<file path="config.mk">
export PLATFORM = ihp-sg13g2
export DESIGN_NAME = mips_multicycle_ctrl_flat
export DESIGN_NICKNAME = d
export VERILOG_FILES = /design/src/rtl/mips_ctrl_pkg.sv /design/src/rtl/mips_multicycle_ctrl_if.sv /design/src/rtl/mips_opcode_decode.sv /design/src/rtl/mips_multicycle_ctrl.sv /design/src/flat_wrapper.sv
export SDC_FILE = /design/constraint.sdc
export NUM_CORES = 1
export LEC_CHECK = 0
export BUFFER_PORTS_ARGS = -buffer_cell sg13g2_buf_2
export CORE_AREA = 18 18 81 84
export DETAILED_ROUTE_END_ITERATION = 10
export DIE_AREA = 0 0 99 102
export GPL_TIMING_DRIVEN = 1
export SETUP_SLACK_MARGIN = 0.4
export SYNTH_ARGS = -nofsm -noshare
export SYNTH_HDL_FRONTEND = slang
export SYNTH_SLANG_ARGS = --single-unit
</file>
<file path="constraint.sdc">
create_clock -name clk -period 1.52 [get_ports clk]
set_input_delay 0.228 -clock clk [delete_from_list [all_inputs] [get_ports clk]]
set_output_delay 0.228 -clock clk [all_outputs]
set_load 0.1 [all_outputs]
</file>
<file path="src/rtl/mips_ctrl_pkg.sv">
// rtl/mips_ctrl_pkg.sv - shared opcodes, state encoding and datapath select codes for the multicycle controller
// Contents: opcode/funct constants, state_e (fixed 4-bit codes), alu_src_b / alu_op / pc_source
// encodings, the one-hot instruction class and the bundle of control outputs.
package mips_ctrl_pkg;

    localparam logic [5:0] OP_RTYPE  = 6'b000000;
    localparam logic [5:0] OP_LW     = 6'b100011;
    localparam logic [5:0] OP_SW     = 6'b101011;
    localparam logic [5:0] OP_BEQ    = 6'b000100;
    localparam logic [5:0] OP_BNE    = 6'b000101;
    localparam logic [5:0] OP_ADDI   = 6'b001000;
    localparam logic [5:0] OP_J      = 6'b000010;
    localparam logic [5:0] FUNCT_JR  = 6'b001000;

    localparam logic [1:0] ALUB_B       = 2'b00;
    localparam logic [1:0] ALUB_FOUR    = 2'b01;
    localparam logic [1:0] ALUB_IMM     = 2'b10;
    localparam logic [1:0] ALUB_IMM_SH2 = 2'b11;

    localparam logic [1:0] ALUOP_ADD   = 2'b00;
    localparam logic [1:0] ALUOP_SUB   = 2'b01;
    localparam logic [1:0] ALUOP_FUNCT = 2'b10;

    localparam logic [1:0] PCSRC_ALU    = 2'b00;
    localparam logic [1:0] PCSRC_ALUOUT = 2'b01;
    localparam logic [1:0] PCSRC_JUMP   = 2'b10;
    localparam logic [1:0] PCSRC_REG_A  = 2'b11;

    typedef enum logic [3:0] {
        ST_FETCH     = 4'd0,
        ST_DECODE    = 4'd1,
        ST_MEM_ADDR  = 4'd2,
        ST_MEM_RD    = 4'd3,
        ST_MEM_WB    = 4'd4,
        ST_MEM_WR    = 4'd5,
        ST_R_EXEC    = 4'd6,
        ST_R_WB      = 4'd7,
        ST_BRANCH    = 4'd8,
        ST_JUMP      = 4'd9,
        ST_ADDI_EXEC = 4'd10,
        ST_ADDI_WB   = 4'd11,
        ST_JR        = 4'd12
    } state_e;

    typedef struct packed {
        logic rtype;
        logic jr;
        logic lw;
        logic sw;
        logic beq;
        logic bne;
        logic addi;
        logic j;
        logic illegal;
    } instr_class_t;

    typedef struct packed {
        logic       pc_write;
        logic       pc_write_cond;
        logic       i_or_d;
        logic       mem_read;
        logic       mem_write;
        logic       ir_write;
        logic       reg_dst;
        logic       mem_to_reg;
        logic       reg_write;
        logic       alu_src_a;
        logic [1:0] alu_src_b;
        logic [1:0] alu_op;
        logic [1:0] pc_source;
        logic       instr_done;
        logic       illegal_op;
    } ctrl_t;

endpackage

</file>
<file path="src/rtl/mips_multicycle_ctrl_if.sv">
// rtl/mips_multicycle_ctrl_if.sv - controller <-> datapath/memory signal bundle
// master: the controller (takes opcode/funct/zero/mem_ready, drives every select, enable and status).
// slave:  the datapath side (drives instruction fields and flags, observes the controls).
interface mips_multicycle_ctrl_if;
    logic [5:0] opcode;
    logic [5:0] funct;
    logic       zero;
    logic       mem_ready;
    logic       pc_write;
    logic       pc_write_cond;
    logic       i_or_d;
    logic       mem_read;
    logic       mem_write;
    logic       ir_write;
    logic       reg_dst;
    logic       mem_to_reg;
    logic       reg_write;
    logic       alu_src_a;
    logic [1:0] alu_src_b;
    logic [1:0] alu_op;
    logic [1:0] pc_source;
    logic       instr_done;
    logic       illegal_op;
    logic [3:0] state;

    modport master (
        input  opcode, funct, zero, mem_ready,
        output pc_write, pc_write_cond, i_or_d, mem_read, mem_write, ir_write,
               reg_dst, mem_to_reg, reg_write, alu_src_a, alu_src_b, alu_op,
               pc_source, instr_done, illegal_op, state
    );

    modport slave (
        output opcode, funct, zero, mem_ready,
        input  pc_write, pc_write_cond, i_or_d, mem_read, mem_write, ir_write,
               reg_dst, mem_to_reg, reg_write, alu_src_a, alu_src_b, alu_op,
               pc_source, instr_done, illegal_op, state
    );
endinterface

</file>
<file path="src/rtl/mips_opcode_decode.sv">
// rtl/mips_opcode_decode.sv - combinational opcode/funct to one-hot instruction class
// Ports: opcode (IR[31:26]), funct (IR[5:0]) in; cls one-hot class out (illegal when nothing matches).
module mips_opcode_decode
    import mips_ctrl_pkg::*;
(
    input  logic [5:0]   opcode,
    input  logic [5:0]   funct,
    output instr_class_t cls
);

    always_comb begin
        cls = '0;
        case (opcode)
            OP_RTYPE: begin
                // jr lives inside the R-type space; split it out so rtype and jr stay mutually exclusive
                if (funct == FUNCT_JR) cls.jr = 1'b1;
                else                   cls.rtype = 1'b1;
            end
            OP_LW:   cls.lw   = 1'b1;
            OP_SW:   cls.sw   = 1'b1;
            OP_BEQ:  cls.beq  = 1'b1;
            OP_BNE:  cls.bne  = 1'b1;
            OP_ADDI: cls.addi = 1'b1;
            OP_J:    cls.j    = 1'b1;
            default: cls.illegal = 1'b1;
        endcase
    end

endmodule

</file>
<file path="src/rtl/mips_multicycle_ctrl.sv">
// rtl/mips_multicycle_ctrl.sv - multicycle MIPS control FSM (fetch/decode/execute/memory/writeback)
// Ports: clk, reset_n (synchronous, active-low); bus (master modport) carrying opcode/funct/zero/
// mem_ready in and all datapath selects/enables, instr_done, illegal_op and debug state out.
module mips_multicycle_ctrl
    import mips_ctrl_pkg::*;
#(
    parameter int RESET_VECTOR_SEL = 0
) (
    input  logic                          clk,
    input  logic                          reset_n,
    mips_multicycle_ctrl_if.master        bus
);

    if (RESET_VECTOR_SEL != 0) begin : g_bad_reset_vector_sel
        $error("RESET_VECTOR_SEL must be 0");
    end

    state_e       state_q;
    state_e       state_d;
    instr_class_t cls;
    ctrl_t        ctrl;
    ctrl_t        ctrl_out;

    mips_opcode_decode u_decode (
        .opcode (bus.opcode),
        .funct  (bus.funct),
        .cls    (cls)
    );

    always_ff @(posedge clk) begin
        if (!reset_n) state_q <= ST_FETCH;
        else          state_q <= state_d;
    end

    always_comb begin
        state_d = state_q;
        case (state_q)
            ST_FETCH:  if (bus.mem_ready) state_d = ST_DECODE;
            ST_DECODE: begin
                if (cls.lw || cls.sw)        state_d = ST_MEM_ADDR;
                else if (cls.rtype)          state_d = ST_R_EXEC;
                else if (cls.jr)             state_d = ST_JR;
                else if (cls.beq || cls.bne) state_d = ST_BRANCH;
                else if (cls.j)              state_d = ST_JUMP;
                else if (cls.addi)           state_d = ST_ADDI_EXEC;
                else                         state_d = ST_FETCH;
            end
            ST_MEM_ADDR:  state_d = cls.sw ? ST_MEM_WR : ST_MEM_RD;
            ST_MEM_RD:    if (bus.mem_ready) state_d = ST_MEM_WB;
            ST_MEM_WR:    if (bus.mem_ready) state_d = ST_FETCH;
            ST_R_EXEC:    state_d = ST_R_WB;
            ST_ADDI_EXEC: state_d = ST_ADDI_WB;
            ST_MEM_WB, ST_R_WB, ST_BRANCH, ST_JUMP, ST_ADDI_WB, ST_JR:
                          state_d = ST_FETCH;
            default:      state_d = ST_FETCH;
        endcase
    end

    always_comb begin
        ctrl = '0;
        case (state_q)
            ST_FETCH: begin
                ctrl.mem_read  = 1'b1;
                ctrl.alu_src_b = ALUB_FOUR;
                ctrl.ir_write  = bus.mem_ready;
                ctrl.pc_write  = bus.mem_ready;
            end
            ST_DECODE: begin
                ctrl.alu_src_b  = ALUB_IMM_SH2;
                ctrl.illegal_op = cls.illegal;
                ctrl.instr_done = cls.illegal;
            end
            ST_MEM_ADDR: begin
                ctrl.alu_src_a = 1'b1;
                ctrl.alu_src_b = ALUB_IMM;
            end
            ST_MEM_RD: begin
                ctrl.mem_read = 1'b1;
                ctrl.i_or_d   = 1'b1;
            end
            ST_MEM_WB: begin
                ctrl.reg_write  = 1'b1;
                ctrl.mem_to_reg = 1'b1;
                ctrl.instr_done = 1'b1;
            end
            ST_MEM_WR: begin
                ctrl.mem_write  = 1'b1;
                ctrl.i_or_d     = 1'b1;
                ctrl.instr_done = bus.mem_ready;
            end
            ST_R_EXEC: begin
                ctrl.alu_src_a = 1'b1;
                ctrl.alu_op    = ALUOP_FUNCT;
            end
            ST_R_WB: begin
                ctrl.reg_dst    = 1'b1;
                ctrl.reg_write  = 1'b1;
                ctrl.instr_done = 1'b1;
            end
            ST_BRANCH: begin
                ctrl.alu_src_a  = 1'b1;
                ctrl.alu_op     = ALUOP_SUB;
                ctrl.pc_source  = PCSRC_ALUOUT;
                ctrl.instr_done = 1'b1;
                // beq goes through the datapath's zero gate; bne is resolved here since that gate only knows "equal"
                ctrl.pc_write_cond = cls.beq;
                ctrl.pc_write      = cls.bne & ~bus.zero;
            end
            ST_JUMP: begin
                ctrl.pc_source  = PCSRC_JUMP;
                ctrl.pc_write   = 1'b1;
                ctrl.instr_done = 1'b1;
            end
            ST_ADDI_EXEC: begin
                ctrl.alu_src_a = 1'b1;
                ctrl.alu_src_b = ALUB_IMM;
                ctrl.alu_op    = ALUOP_ADD;
            end
            ST_ADDI_WB: begin
                ctrl.reg_write  = 1'b1;
                ctrl.instr_done = 1'b1;
            end
            ST_JR: begin
                ctrl.pc_source  = PCSRC_REG_A;
                ctrl.pc_write   = 1'b1;
                ctrl.instr_done = 1'b1;
            end
            default: ctrl = '0;
        endcase
    end

    // Reset masks the outputs immediately, before the first reset edge has moved the state register
    assign ctrl_out = reset_n ? ctrl : '0;

    assign bus.pc_write      = ctrl_out.pc_write;
    assign bus.pc_write_cond = ctrl_out.pc_write_cond;
    assign bus.i_or_d        = ctrl_out.i_or_d;
    assign bus.mem_read      = ctrl_out.mem_read;
    assign bus.mem_write     = ctrl_out.mem_write;
    assign bus.ir_write      = ctrl_out.ir_write;
    assign bus.reg_dst       = ctrl_out.reg_dst;
    assign bus.mem_to_reg    = ctrl_out.mem_to_reg;
    assign bus.reg_write     = ctrl_out.reg_write;
    assign bus.alu_src_a     = ctrl_out.alu_src_a;
    assign bus.alu_src_b     = ctrl_out.alu_src_b;
    assign bus.alu_op        = ctrl_out.alu_op;
    assign bus.pc_source     = ctrl_out.pc_source;
    assign bus.instr_done    = ctrl_out.instr_done;
    assign bus.illegal_op    = ctrl_out.illegal_op;
    assign bus.state         = reset_n ? state_q : ST_FETCH;

endmodule

</file>
<file path="src/flat_wrapper.sv">
// flat-port wrapper written by rule: the top's interface ports become plain ports
module mips_multicycle_ctrl_flat import mips_ctrl_pkg::*;
#(
    parameter int RESET_VECTOR_SEL = 0
)
  (clk, reset_n, bus_opcode, bus_funct, bus_zero, bus_mem_ready, bus_pc_write, bus_pc_write_cond, bus_i_or_d, bus_mem_read, bus_mem_write, bus_ir_write, bus_reg_dst, bus_mem_to_reg, bus_reg_write, bus_alu_src_a, bus_alu_src_b, bus_alu_op, bus_pc_source, bus_instr_done, bus_illegal_op, bus_state);
  mips_multicycle_ctrl_if bus_i ();
  input  logic clk;
  input  logic reset_n;
  input wire logic [$bits(bus_i.opcode)-1:0] bus_opcode;
  input wire logic [$bits(bus_i.funct)-1:0] bus_funct;
  input wire logic [$bits(bus_i.zero)-1:0] bus_zero;
  input wire logic [$bits(bus_i.mem_ready)-1:0] bus_mem_ready;
  output wire logic [$bits(bus_i.pc_write)-1:0] bus_pc_write;
  output wire logic [$bits(bus_i.pc_write_cond)-1:0] bus_pc_write_cond;
  output wire logic [$bits(bus_i.i_or_d)-1:0] bus_i_or_d;
  output wire logic [$bits(bus_i.mem_read)-1:0] bus_mem_read;
  output wire logic [$bits(bus_i.mem_write)-1:0] bus_mem_write;
  output wire logic [$bits(bus_i.ir_write)-1:0] bus_ir_write;
  output wire logic [$bits(bus_i.reg_dst)-1:0] bus_reg_dst;
  output wire logic [$bits(bus_i.mem_to_reg)-1:0] bus_mem_to_reg;
  output wire logic [$bits(bus_i.reg_write)-1:0] bus_reg_write;
  output wire logic [$bits(bus_i.alu_src_a)-1:0] bus_alu_src_a;
  output wire logic [$bits(bus_i.alu_src_b)-1:0] bus_alu_src_b;
  output wire logic [$bits(bus_i.alu_op)-1:0] bus_alu_op;
  output wire logic [$bits(bus_i.pc_source)-1:0] bus_pc_source;
  output wire logic [$bits(bus_i.instr_done)-1:0] bus_instr_done;
  output wire logic [$bits(bus_i.illegal_op)-1:0] bus_illegal_op;
  output wire logic [$bits(bus_i.state)-1:0] bus_state;
  assign bus_i.opcode = bus_opcode;
  assign bus_i.funct = bus_funct;
  assign bus_i.zero = bus_zero;
  assign bus_i.mem_ready = bus_mem_ready;
  assign bus_pc_write = bus_i.pc_write;
  assign bus_pc_write_cond = bus_i.pc_write_cond;
  assign bus_i_or_d = bus_i.i_or_d;
  assign bus_mem_read = bus_i.mem_read;
  assign bus_mem_write = bus_i.mem_write;
  assign bus_ir_write = bus_i.ir_write;
  assign bus_reg_dst = bus_i.reg_dst;
  assign bus_mem_to_reg = bus_i.mem_to_reg;
  assign bus_reg_write = bus_i.reg_write;
  assign bus_alu_src_a = bus_i.alu_src_a;
  assign bus_alu_src_b = bus_i.alu_src_b;
  assign bus_alu_op = bus_i.alu_op;
  assign bus_pc_source = bus_i.pc_source;
  assign bus_instr_done = bus_i.instr_done;
  assign bus_illegal_op = bus_i.illegal_op;
  assign bus_state = bus_i.state;
  mips_multicycle_ctrl #(.RESET_VECTOR_SEL(RESET_VECTOR_SEL)) u_core (.clk(clk), .reset_n(reset_n), .bus(bus_i));
endmodule
</file>
# After elaboration in Yosys (flattened, before gate mapping)
# Index checks and enable logic that the tools add are counted.
totals:
  output_inout_bits: 22
  elab_cells: 76
  in_bits: 16
  regBits: 4
op_classes:
  n_mux: 38
  eq_ne: 22
  reduce_logical: 13
  bitwise_logic: 2
ops:
  columns: ["operator", "count"]
  rows:
  - ["$mux 4", 10]
  - ["$pmux 4 s7", 1]
  - ["$eq 4x4->1 const B", 5]
  - ["$mux 1", 19]
  - ["$mux 18", 1]
  - ["$eq 4x3->1 const B", 4]
  - ["$eq 6x3->1 const B", 2]
  - ["$eq 6x4->1 const B", 2]
  - ["$eq 6x6->1 const B", 2]
  - ["$pmux 2 s3", 2]
  - ["$eq 4x2->1 const B", 2]
  - ["$reduce_or 2->1", 4]
  - ["$reduce_or 7->1", 1]
  - ["$eq 6x2->1 const B", 1]
  - ["$logic_not 6->1", 1]
  - ["$ne 2x2->1 const B", 3]
  - ["$pmux 1 s3", 2]
  - ["$reduce_or 6->1", 1]
  - ["$eq 4x1->1 const B", 1]
  - ["$logic_not 4->1", 1]
  - ["$pmux 2 s2", 1]
  - ["$reduce_or 4->1", 1]
  - ["$mux 3", 1]
  - ["$reduce_and 3->1", 1]
  - ["other kinds (5)", 6]

# Logic depth before layout (Yosys ltp)
# Gate-level depths: netlist of the first run.
logic_depth:
  depth_word: 9
  mapped_depth: 6
  mapped_depth_nobuf: 5

# Hierarchy
# Synthesis of the first run repeated with hierarchy kept, for this count alone.
unflattened:
  cells_unflattened: 127
  area_unflattened_um2: 1467.7
by_module_without_submodules:
  columns: ["mod", "area_each_um2", "seq_area_each_um2", "n_inst", "cells_per_inst"]
  rows:
  - ["mips_multicycle_ctrl", 1215.6, 196.0, 1, 101]
  - ["mips_opcode_decode", 252.2, 0.0, 1, 26]

# Worst setup path before layout of the first run
# Ideal clock, no wire load.
synth_path:
  path_type: "register -> output"
  startpoint: "register u_core.state_q[1]"
  endpoint: "output port bus_pc_write_cond"
  path_stages_with_launch: 6
  slack_ns: -0.821
  t_required_ns: 1.292
  n_path_buf: 1
  t_arrival_ns: 2.113
  cell_sequence: "dfrbpq_1 buf_8 nand2b_2 nor4_2 nand4_1 nor2_1"
synth_via:
  elab_chain_cells: 3
synth_lines:
  columns: ["item", "line_no", "source"]
  rows:
  - ["from (decl)", "mips_multicycle_ctrl.sv:18", "state_e state_q;"]
  - ["from (signal assigned)", "mips_multicycle_ctrl.sv:32", "else state_q <= state_d;"]
  - ["$eq 4x4->1", "mips_multicycle_ctrl.sv:61", "case (state_q)"]
  - ["$mux 1", "mips_multicycle_ctrl.sv:61", null]
  - ["$mux 18", "mips_multicycle_ctrl.sv:133", "assign ctrl_out = reset_n ? ctrl : '0;"]
  - ["to (decl)", "flat_wrapper.sv:15", "output wire logic [$bits(bus_i.pc_write_cond)-1:0] bus_pc_write_cond;"]
# Every way passes these cells.

# Worst setup path in the final report of the first run
layout_path:
  startpoint: "register u_core.state_q[1]"
  endpoint: "output port bus_alu_src_a"
layout_via:
  elab_chain_cells: 4
  word_cells_on_any_way: 7
  classes_between: "4 x eq/ne; 2 x mux; 1 x reduce/logical"
layout_lines:
  columns: ["item", "line_no", "source"]
  rows:
  - ["$eq 4x2->1, or another cell as far along", "mips_multicycle_ctrl.sv:61", null]
  - ["$reduce_or 4->1 (no source line) *", null, null]
  - ["$mux 1 *", "mips_multicycle_ctrl.sv:61", null]
  - ["$mux 18 *", "mips_multicycle_ctrl.sv:133", null]
  - ["to (decl)", "flat_wrapper.sv:23", "output wire logic [$bits(bus_i.alu_src_a)-1:0] bus_alu_src_a;"]
# Mark *: on every way between the ends. The rest lies on a longest branch, timed or not.

==> results.toml, run 1 <==
[global_routing]
grt_max_degree = 9
antenna_found_initial = 0
grt_pass1_vias = 1068
grt.overflow.total = 0
grt_use_total_pct = 6.82
grt_pass1_wl_mm = 7.48

[synth]
yosys-top-cells-count = "nor2_1 (13), a21oi_1 (10), nor2b_1 (9)"
synth_area_leader_cell = "dfrbpq_1"
yosys_warnings = 1
ys.flop_type = "dfrbpq_1"
netlist_instances = 112
synth_most_common_cell = "nor2_1"
synth.top_cells.by_area = "dfrbpq_1 (15%), nor2_1 (7.4%), a21oi_1 (7.1%)"
yosysSeqAreaShare_pct = 15.3
ys_seq_elements = 4
avgSynthCellArea_sq_um = 11.4
synth_top_area_share_pct = 15.3
synth_cell_types = 30
synthesis.area_sq_um = 1280

[hold_path]
min_from = "bus_mem_ready"
hold_end = "u_core.state_q[0]$_SDFFE_PN0P_"
min_path_cells = 4
hold_path_class = "primary input to register"

[finish]
fin_nets = 215
fillers = 189
largest_register = "u_core.state_q"
layout-area-overhead-vs-synth_pct = 118
largest_register_ffs = 4
largestRegisters = "u_core.state_q x4"
final_layout_size_suffix_gt1_share_pct = 55.3
antenna_cells = 0

[drt]
drt-initial-drc-count = 114
drc = 0
via_per_inst = 5.84
dr.pass1.iters = 4
vias = 1151
post_drt_wl_per_cell_microns = 27.7
drtAntennaViolNets = 0
routed_wl_mm = 5.46

[die]
io-pin-count = 38
dieWidth_microns = 99
nWellTaps = 0
row_count = 17
dieArea_sq_um = 10100
core_sq_um = 4010
start_util_pct = 31.9
die_h_microns = 102

[critical_path]
crit_top_cell = "buf_1"
crit_slowest_cell = "dfrbpq_2"
ff2ff_path_depth = 12
path_cells = "nand2b_2, nor4_2, buf_1, buf_1, buf_2, a21o_1, buf_8"
cp.required_ns = 1.29
path_delay_family = "buffers and inverters"
r2r_slack_ns = 0.24
critPathMaxFanout = 3
cp_data_arrival_time_ns = 1.09
crit_path_start_kind = "register"
endpoint_kind = "primary output"
path_buf_inv = 4
crit_path_max_incr_delay_ns = 0.20
startpoint = "u_core.state_q[1]$_SDFFE_PN0P_"
timing.rr.end = "u_core.state_q[1]$_SDFFE_PN0P_"
crit_type = "register to primary output"
r2r_start = "u_core.state_q[2]$_SDFFE_PN0P_"

[cts]
cts_made_buffers = 3
cts_buffer_depth = 2
cts_tree = "done"
cts.sinks = 4
clkTransAtPathRegs_ns = 0.04
cts-root-buf = "buf_2"
worstSkewPairLatency_ns = 0.14
htreeDepth = 1
postCtsHoldBufs = 0

[timing]
finalHoldViolCount = 0
fin_hold_ws_ns = 0.394
fin_crit_ns = 1.32
fanout_violations = 0
setup_viol = 0
finalSetupTns_ns = 0
slew_headroom_pct = 91.0
skew_ns = 0.00915
slew_viol_final = 0
finalCritPeriodShare_pct = 86.6
rsz0062_at_grt = "yes"
tightest_slew_ns = 0.227
fmax_mhz = 760

[pwr]
peakVddDrop_mv = 5.56
p_per_area_nw_per_um2 = 692
p_total_mw = 1.92
p_leak_nw = 114

[placed_design]
hpwl_mm = 3.10
place.port_buffers = 37
place_congestion = 0.565

[outcome]
status = "completed"

[flow_run]
drv_cap = 0
[worst reg2reg max path, stage by stage, from the launching register on]
cell      delay, ns
dfrbpq_2       0.19
buf_8          0.09
buf_8          0.07
buf_8          0.07
nor2_2         0.07
buf_1          0.08
buf_1          0.07
buf_1          0.09
buf_2          0.08
and2_1         0.10
a21oi_2        0.06
o21ai_1        0.11
a21oi_1        0.09
[layer usage]
layer   routed length, microns  GRT usage, %  vias to the layer above
Metal5                       0             0                        -
Metal4                     583         0.329                        0
Metal3                    1930          8.77                       74
Metal2                    2940          19.3                      514
Metal1                       -             -                      563
[where the power goes]
group / internal, mW / total (mW) / switching, mW
Combinational: 0.792 / 1.64 / 0.844
Sequential: 0.194 / 0.219 / 0.0259
Clock: 0.0386 / 0.0685 / 0.0299
[logic make-up (layout without fill, tap and decap cells)]
family | Yosys count | after routing | share of synthesized area, %
other | 1 | 4 | 0.568
xor gates and xnor gates | 3 | 3 | 3.41
AOI/OAI and AO/OA | 22 | 22 | 17.2
muxes | 1 | 1 | 1.42
DFF | 4 | 4 | 15.3
and+or+nand+nor | 70 | 70 | 53.7
buffers and inverters | 11 | 93 | 8.38
[cell usage in the layout, fill, tap and decap left out, types with 2 or more instances in the layout]
| master | Yosys | layout |
|---|---|---|
| a21o_1 | 2 | 2 |
| a21oi_1 | 10 | 8 |
| a21oi_2 | 0 | 2 |
| a221oi_1 | 2 | 2 |
| and2_1 | 8 | 6 |
| and2_2 | 0 | 2 |
| buf_1 | 3 | 23 |
| buf_16 | 0 | 8 |
| buf_2 | 1 | 31 |
| buf_4 | 0 | 3 |
| buf_8 | 2 | 23 |
| dfrbpq_2 | 0 | 4 |
| inv_1 | 4 | 3 |
| nand2_1 | 8 | 4 |
| nand2_2 | 0 | 4 |
| nand2b_2 | 1 | 3 |
| nand3_1 | 5 | 5 |
| nand4_1 | 4 | 4 |
| nor2_1 | 13 | 4 |
| nor2_2 | 0 | 9 |
| nor2b_1 | 9 | 4 |
| nor2b_2 | 0 | 5 |
| nor3_2 | 2 | 5 |
| nor4_2 | 3 | 5 |
| o21ai_1 | 7 | 7 |
| or2_2 | 0 | 2 |
| or3_1 | 2 | 2 |
| tiehi | 1 | 4 |
| xor2_1 | 3 | 3 |
[worst max path at each step]
stage                     slack [ns]                        endpoint  depth (start not counted)
after floorplan                -0.59               bus_pc_write_cond                          5
after global placement          0.19                    bus_pc_write                          7
after detailed placement        0.13                    bus_pc_write                          7
after CTS                       0.21               bus_pc_write_cond                          6
after global routing            0.11  u_core.state_q[1]$_SDFFE_PN0P_                         12
final                           0.20                   bus_alu_src_a                          7
[metrics by stage]
step | area (sq um) | instances | setup WS, ns | utilization [%]
after global routing | 2780 | 197 | 0.114 | 69.3
after CTS | 2510 | 187 | 0.214 | 62.7
final | 2780 | 197 | 0.204 | 69.3
after global placement | 1820 | 157 | 0.187 | 45.4
after floorplan | 1400 | 115 | -0.595 | -
after detailed placement | 1820 | 157 | 0.131 | 45.4
[area by class of cell]
class                           count  area, sq um  share of cell area (%)
Timing Repair Buffer               85         1370                    49.3
Clock buffer                        3         27.2                   0.979
Sequential cell                     4          203                    7.31
Multi-Input combinational cell     96         1100                    39.8
Inverter                            5         45.4                    1.63
Tie cell                            4         29.0                    1.04
[repair_timing]
item | 4_1_cts | 5_1_grt
setup endpoints to repair | 24 | 25
setup buffers | 27 | 10
resized for setup | 66 | 27
pin swaps | 14 | 17
(Power assumes the default switching activity.)
==> inputs of run 2 (changes only) <==
==> constraint.sdc (replaced) <==
create_clock -name clk -period 1.22 [get_ports clk]
set_input_delay 0.183 -clock clk [delete_from_list [all_inputs] [get_ports clk]]
set_output_delay 0.183 -clock clk [all_outputs]
set_load 0.1 [all_outputs]
==> results.toml, run 2 (synthesis results as in run 1) <==
[timing]
tightest_slew_ns = 0.244
slew_headroom_pct = 90.3
fmax_mhz = 748
setup_ws_ns = -0.117
rsz0062_at_grt = "yes"
fin_crit_ns = 1.34
finalCritPeriodShare_pct = 110
slew_viol_final = 0
fanout_violations = 0
finalHoldViolCount = 0
fin_hold_ws_ns = 0.324
skew_ns = 0.0101
setup_viol = 13

[pwr]
p_leak_nw = 111
peakVddDrop_mv = 7.28
pwr-share-seq_pct = 11.3
p_per_area_nw_per_um2 = 825
power.share.switching_pct = 46.9
pwr-share-comb_pct = 84.4
power.share.clock_pct = 4.3
intPower_mw = 1.35
p_switching_mw = 1.19

[cts]
cts-root-buf = "buf_2"
cts.sinks = 4
cts_tree = "done"
cts_buffer_depth = 2
clkTransAtPathRegs_ns = 0.05
cts_made_buffers = 3
worstSkewPairLatency_ns = 0.16
htreeDepth = 1
postCtsHoldBufs = 0

[global_routing]
use_metal4_pct = 0.611
grt_max_degree = 9
grt.overflow.total = 0
grt.busiest_layer = "Metal2"
grt_use_total_pct = 7.19
grt_pass1_wl_mm = 7.92
grtUsagemetal3_pct = 9.36
grt_pass1_vias = 1118
antenna_found_initial = 0
use_metal2_pct = 19.9

[drt]
vias = 1310
drt-initial-drc-count = 281
wl_metal2_mm = 3.21
dr.pass1.iters = 4
metal4_wirelength_mm = 1.08
post_drt_wl_per_cell_microns = 33.6
routed_wl_mm = 6.49
dr_wl_metal3_mm = 2.17
drc = 0
via_per_inst = 6.79
drtAntennaViolNets = 0

[critical_path]
endpoint_kind = "primary output"
critPathMaxFanout = 4
cp.required_ns = 1.04
cp_data_arrival_time_ns = 1.15
r2r_start = "u_core.state_q[1]$_SDFFE_PN0P_"
path_cells = "buf_8, nor2_1, and2_2, nand2_2, nor4_2, buf_2, buf_16"
crit_path_start_kind = "register"
path_delay_family = "simple AND/OR/NAND/NOR gates"
path_buf_inv = 3
crit_type = "register to primary output"
startpoint = "u_core.state_q[1]$_SDFFE_PN0P_"
crit_path_max_incr_delay_ns = 0.20
crit_slowest_cell = "dfrbpq_2"

[placed_design]
hpwl_mm = 3.46
dp_cells = 166
place_congestion = 0.506
dpl_cell_area_sq_um = 2400
place.port_buffers = 37

[flow_run]
drv_cap = 0

[finish]
final_layout_size_suffix_gt1_share_pct = 58.5
largest_register = "u_core.state_q"
largest_register_ffs = 4
stdcell_area_sq_um = 3090
fin_nets = 210
antenna_cells = 0
largestRegisters = "u_core.state_q x4"
layout-area-overhead-vs-synth_pct = 142
fillers = 146
final_cells = 193
layout_commonest_cell = "buf_2"
final_cell_mix = "buf_2 (28), buf_16 (19), buf_8 (18)"

[hold_path]
min_from = "bus_mem_ready"
hold_path_class = "primary input to register"

[outcome]
violations = "negative setup slack"
status = "finished, violations left"

[die]
nWellTaps = 0
row_count = 17
io-pin-count = 38
die_h_microns = 102
core_sq_um = 4010
dieArea_sq_um = 10100
dieWidth_microns = 99
start_util_pct = 31.9
[run 2: cell count changes in the layout (fill, tap and decap cells not counted), moves of 2 or more]
cell	delta
nor2_2	-2
buf_1	-6
nor2_1	+2
buf_16	+11
a21oi_2	+2
buf_2	-3
a21oi_1	-2
buf_8	-5
[run 2: area by class of cell]
type                            count  area, sq um  area share, %
Clock buffer                        4         34.5           1.12
Inverter                            5         50.8           1.65
Multi-Input combinational cell     96         1110           36.0
Sequential cell                     4          203           6.58
Tie cell                            4         29.0          0.941
Timing Repair Buffer               80         1660           53.7
[run 2: what timing repair did]
| item | CTS | global route |
|---|---|---|
| pin swaps | 14 | 14 |
| resized for setup | 48 | 26 |
| setup buffers | 12 | 11 |
| endpoints found under the setup margin | 26 | 26 |
[run 2: layer usage]
metal / up-vias / share of wire [%]
Metal1: 558 / -
Metal2: 607 / 50
Metal3: 143 / 33
Metal4: 2 / 17
Metal5: - / 0.39
[run 2: worst register-to-register path, delay by kind of cell, from the launching register on]
family | cells | stage delay [ns]
and+or+nand+nor | 2 | 0.26
buffers and inverters | 3 | 0.23
DFF | 1 | 0.20
muxes | 1 | 0.16
xor gates and xnor gates | 1 | 0.12
AOI/OAI and AO/OA | 1 | 0.11
[run 2: final timing paths]
| check | to | slack, ns | depth (start not counted) |
|---|---|---|---|
| worst min register to register | u_core.state_q[2]$_SDFFE_PN0P_ | 0.47 | 3 |
| worst min-delay path | u_core.state_q[0]$_SDFFE_PN0P_ | 0.32 | 4 |
| worst max register to register | u_core.state_q[2]$_SDFFE_PN0P_ | -0.01 | 8 |
| worst max-delay path | bus_illegal_op | -0.12 | 7 |
[run 2: metrics by stage]
step / total power, mW / setup TNS [ns] / utilization (%) / worst slack [ns]
6_report: 2.55 / -0.610 / 77.0 / -0.117
5_1_grt: 2.64 / -1.53 / 77.0 / -0.187
4_1_cts: 2.21 / -0.170 / 70.3 / -0.0804
3_5_place_dp: 1.84 / 0 / 59.7 / 0.0522
3_3_place_gp: 1.82 / 0 / 59.7 / 0.0615
2_1_floorplan: 1.22 / -4.57 / - / -0.850
[run 2: power groups by stage]
stage,Combinational (mW),Sequential [mW],Clock (mW)
after detailed placement,1.56,0.282,0
after global routing,2.23,0.294,0.118
after CTS,1.82,0.283,0.107
final,2.15,0.288,0.110
after global placement,1.53,0.282,0
after floorplan,0.955,0.262,0
==> inputs of run 3 (changes only) <==
--- a/config.mk
+++ b/config.mk
@@ -10,6 +10,7 @@
 export DETAILED_ROUTE_END_ITERATION = 10
 export DIE_AREA = 0 0 99 102
 export GPL_TIMING_DRIVEN = 1
+export REMOVE_ABC_BUFFERS = 1
 export SETUP_SLACK_MARGIN = 0.4
 export SYNTH_ARGS = -nofsm -noshare
 export SYNTH_HDL_FRONTEND = slang
==> constraint.sdc (replaced) <==
create_clock -name clk -period 1.22 [get_ports clk]
set_input_delay 0.305 -clock clk [delete_from_list [all_inputs] [get_ports clk]]
set_output_delay 0.305 -clock clk [all_outputs]
set_load 0.1 [all_outputs]
==> results.toml, run 3 (synthesis results as in run 1) <==
[critical_path]
cp.required_ns = 0.91
crit_path_start_kind = "register"
endpoint_kind = "primary output"
crit_type = "register to primary output"
r2r_start = "u_core.state_q[0]$_SDFFE_PN0P_"
startpoint = "u_core.state_q[1]$_SDFFE_PN0P_"
critPathMaxFanout = 4
cp_data_arrival_time_ns = 1.17

[pwr]
p_per_area_nw_per_um2 = 779
peakVddDrop_mv = 7.38
p_total_mw = 2.86
p_leak_nw = 92.4

[finish]
stdcell_area_sq_um = 3680
fillers = 80
layout_commonest_cell = "buf_1"
layout-area-overhead-vs-synth_pct = 188
largest_register = "u_core.state_q"
final_layout_size_suffix_gt1_share_pct = 52.5
antenna_cells = 0
final_cell_mix = "buf_1 (52), buf_2 (33), buf_16 (25)"
final_cells = 240
fin_nets = 258
largestRegisters = "u_core.state_q x4"
largest_register_ffs = 4

[drt]
dr_wl_metal3_mm = 3.22
via_per_inst = 6.46
drtAntennaViolNets = 0
wl_metal2_mm = 3.21
post_drt_wl_per_cell_microns = 32.0
metal4_wirelength_mm = 1.23
drt-initial-drc-count = 235
vias = 1551
routed_wl_mm = 7.68
dr.pass1.iters = 4
drc = 0

[cts]
htreeDepth = 1
postCtsHoldBufs = 0
cts.sinks = 4
cts-root-buf = "buf_2"
worstSkewPairLatency_ns = 0.14
clkTransAtPathRegs_ns = 0.03
cts_tree = "done"
cts_buffer_depth = 2
cts_made_buffers = 3

[timing]
setup_viol = 22
slew_viol_final = 0
fin_crit_ns = 1.48
fanout_violations = 0
finalCritPeriodShare_pct = 121
rsz0062_at_grt = "yes"
tightest_slew_ns = 0.183
fmax_mhz = 677
setup_ws_ns = -0.258
slew_headroom_pct = 92.7
finalSetupTns_ns = -2.95
skew_ns = 0.000340
finalHoldViolCount = 0

[global_routing]
grt_use_total_pct = 8.77
antenna_found_initial = 0
grt.overflow.total = 0
grt_pass1_vias = 1331
grt_pass1_wl_mm = 9.63
grt_max_degree = 9

[outcome]
status = "finished, violations left"
violations = "negative setup slack"

[die]
io-pin-count = 38
nWellTaps = 0
core_sq_um = 4010
start_util_pct = 31.9
dieWidth_microns = 99
dieArea_sq_um = 10100
row_count = 17
die_h_microns = 102

[flow_run]
drv_cap = 0

[placed_design]
place.port_buffers = 37
dpl_cell_area_sq_um = 2670
place_congestion = 0.558
dpl_worst_slack_ns = -0.169
hpwl_mm = 3.81
dp_cells = 195

[hold_path]
hold_path_class = "primary input to register"
min_from = "reset_n"
## run 3: critical path, cell delays in order (launching register included)
cell and delay, ns:
dfrbpq_2 0.22, nand2b_2 0.13, nor4_2 0.13, nand4_1 0.20, nor3_2 0.10, or2_1 0.14, buf_16 0.11
## run 3: what timing repair did
| action | 4_1_cts | 5_1_grt |
|---|---|---|
| setup buffers | 14 | 28 |
| pin swaps | 15 | 15 |
| setup endpoints to repair | 26 | 26 |
| resized for setup | 77 | 29 |
## run 3: report_power, final
| group | internal [mW] | switching, mW | total [mW] |
|---|---|---|---|
| Sequential | 0.242 | 0.0441 | 0.286 |
| Clock | 0.0480 | 0.0361 | 0.0841 |
| Combinational | 1.27 | 1.23 | 2.49 |
## run 3: layout make-up
cell class	count	area (sq um)	share of cell area (%)
Sequential cell	4	203	5.53
Multi-Input combinational cell	96	1120	30.5
Timing Repair Buffer	128	2240	61.0
Clock buffer	3	27.2	0.740
Tie cell	4	29.0	0.789
Inverter	5	54.4	1.48
## run 3: worst paths after layout
path / end / slack [ns] / cells past startpoint
worst max-delay path: bus_pc_write / -0.26 / 6
worst min register to register: u_core.state_q[0]$_SDFFE_PN0P_ / 0.51 / 4
worst min-delay path: u_core.state_q[1]$_SDFFE_PN0P_ / 0.42 / 4
worst max register to register: u_core.state_q[1]$_SDFFE_PN0P_ / -0.19 / 13
## run 3: metrics by stage
| step | hold slack, ns | utilization [%] |
|---|---|---|
| after global placement | 0.453 | 66.6 |
| after detailed placement | 0.473 | 66.6 |
| after global routing | 0.413 | 91.7 |
| after CTS | 0.399 | 81.9 |
| final | 0.420 | 91.7 |
| after floorplan | 0.392 | - |
## run 3: routing by layer
metal	global-route usage, %	vias to the layer above	share of wire, %
Metal1	-	648	-
Metal2	21.7	730	42
Metal3	12.3	170	42
Metal4	2.26	3	16
Metal5	0	-	0.18
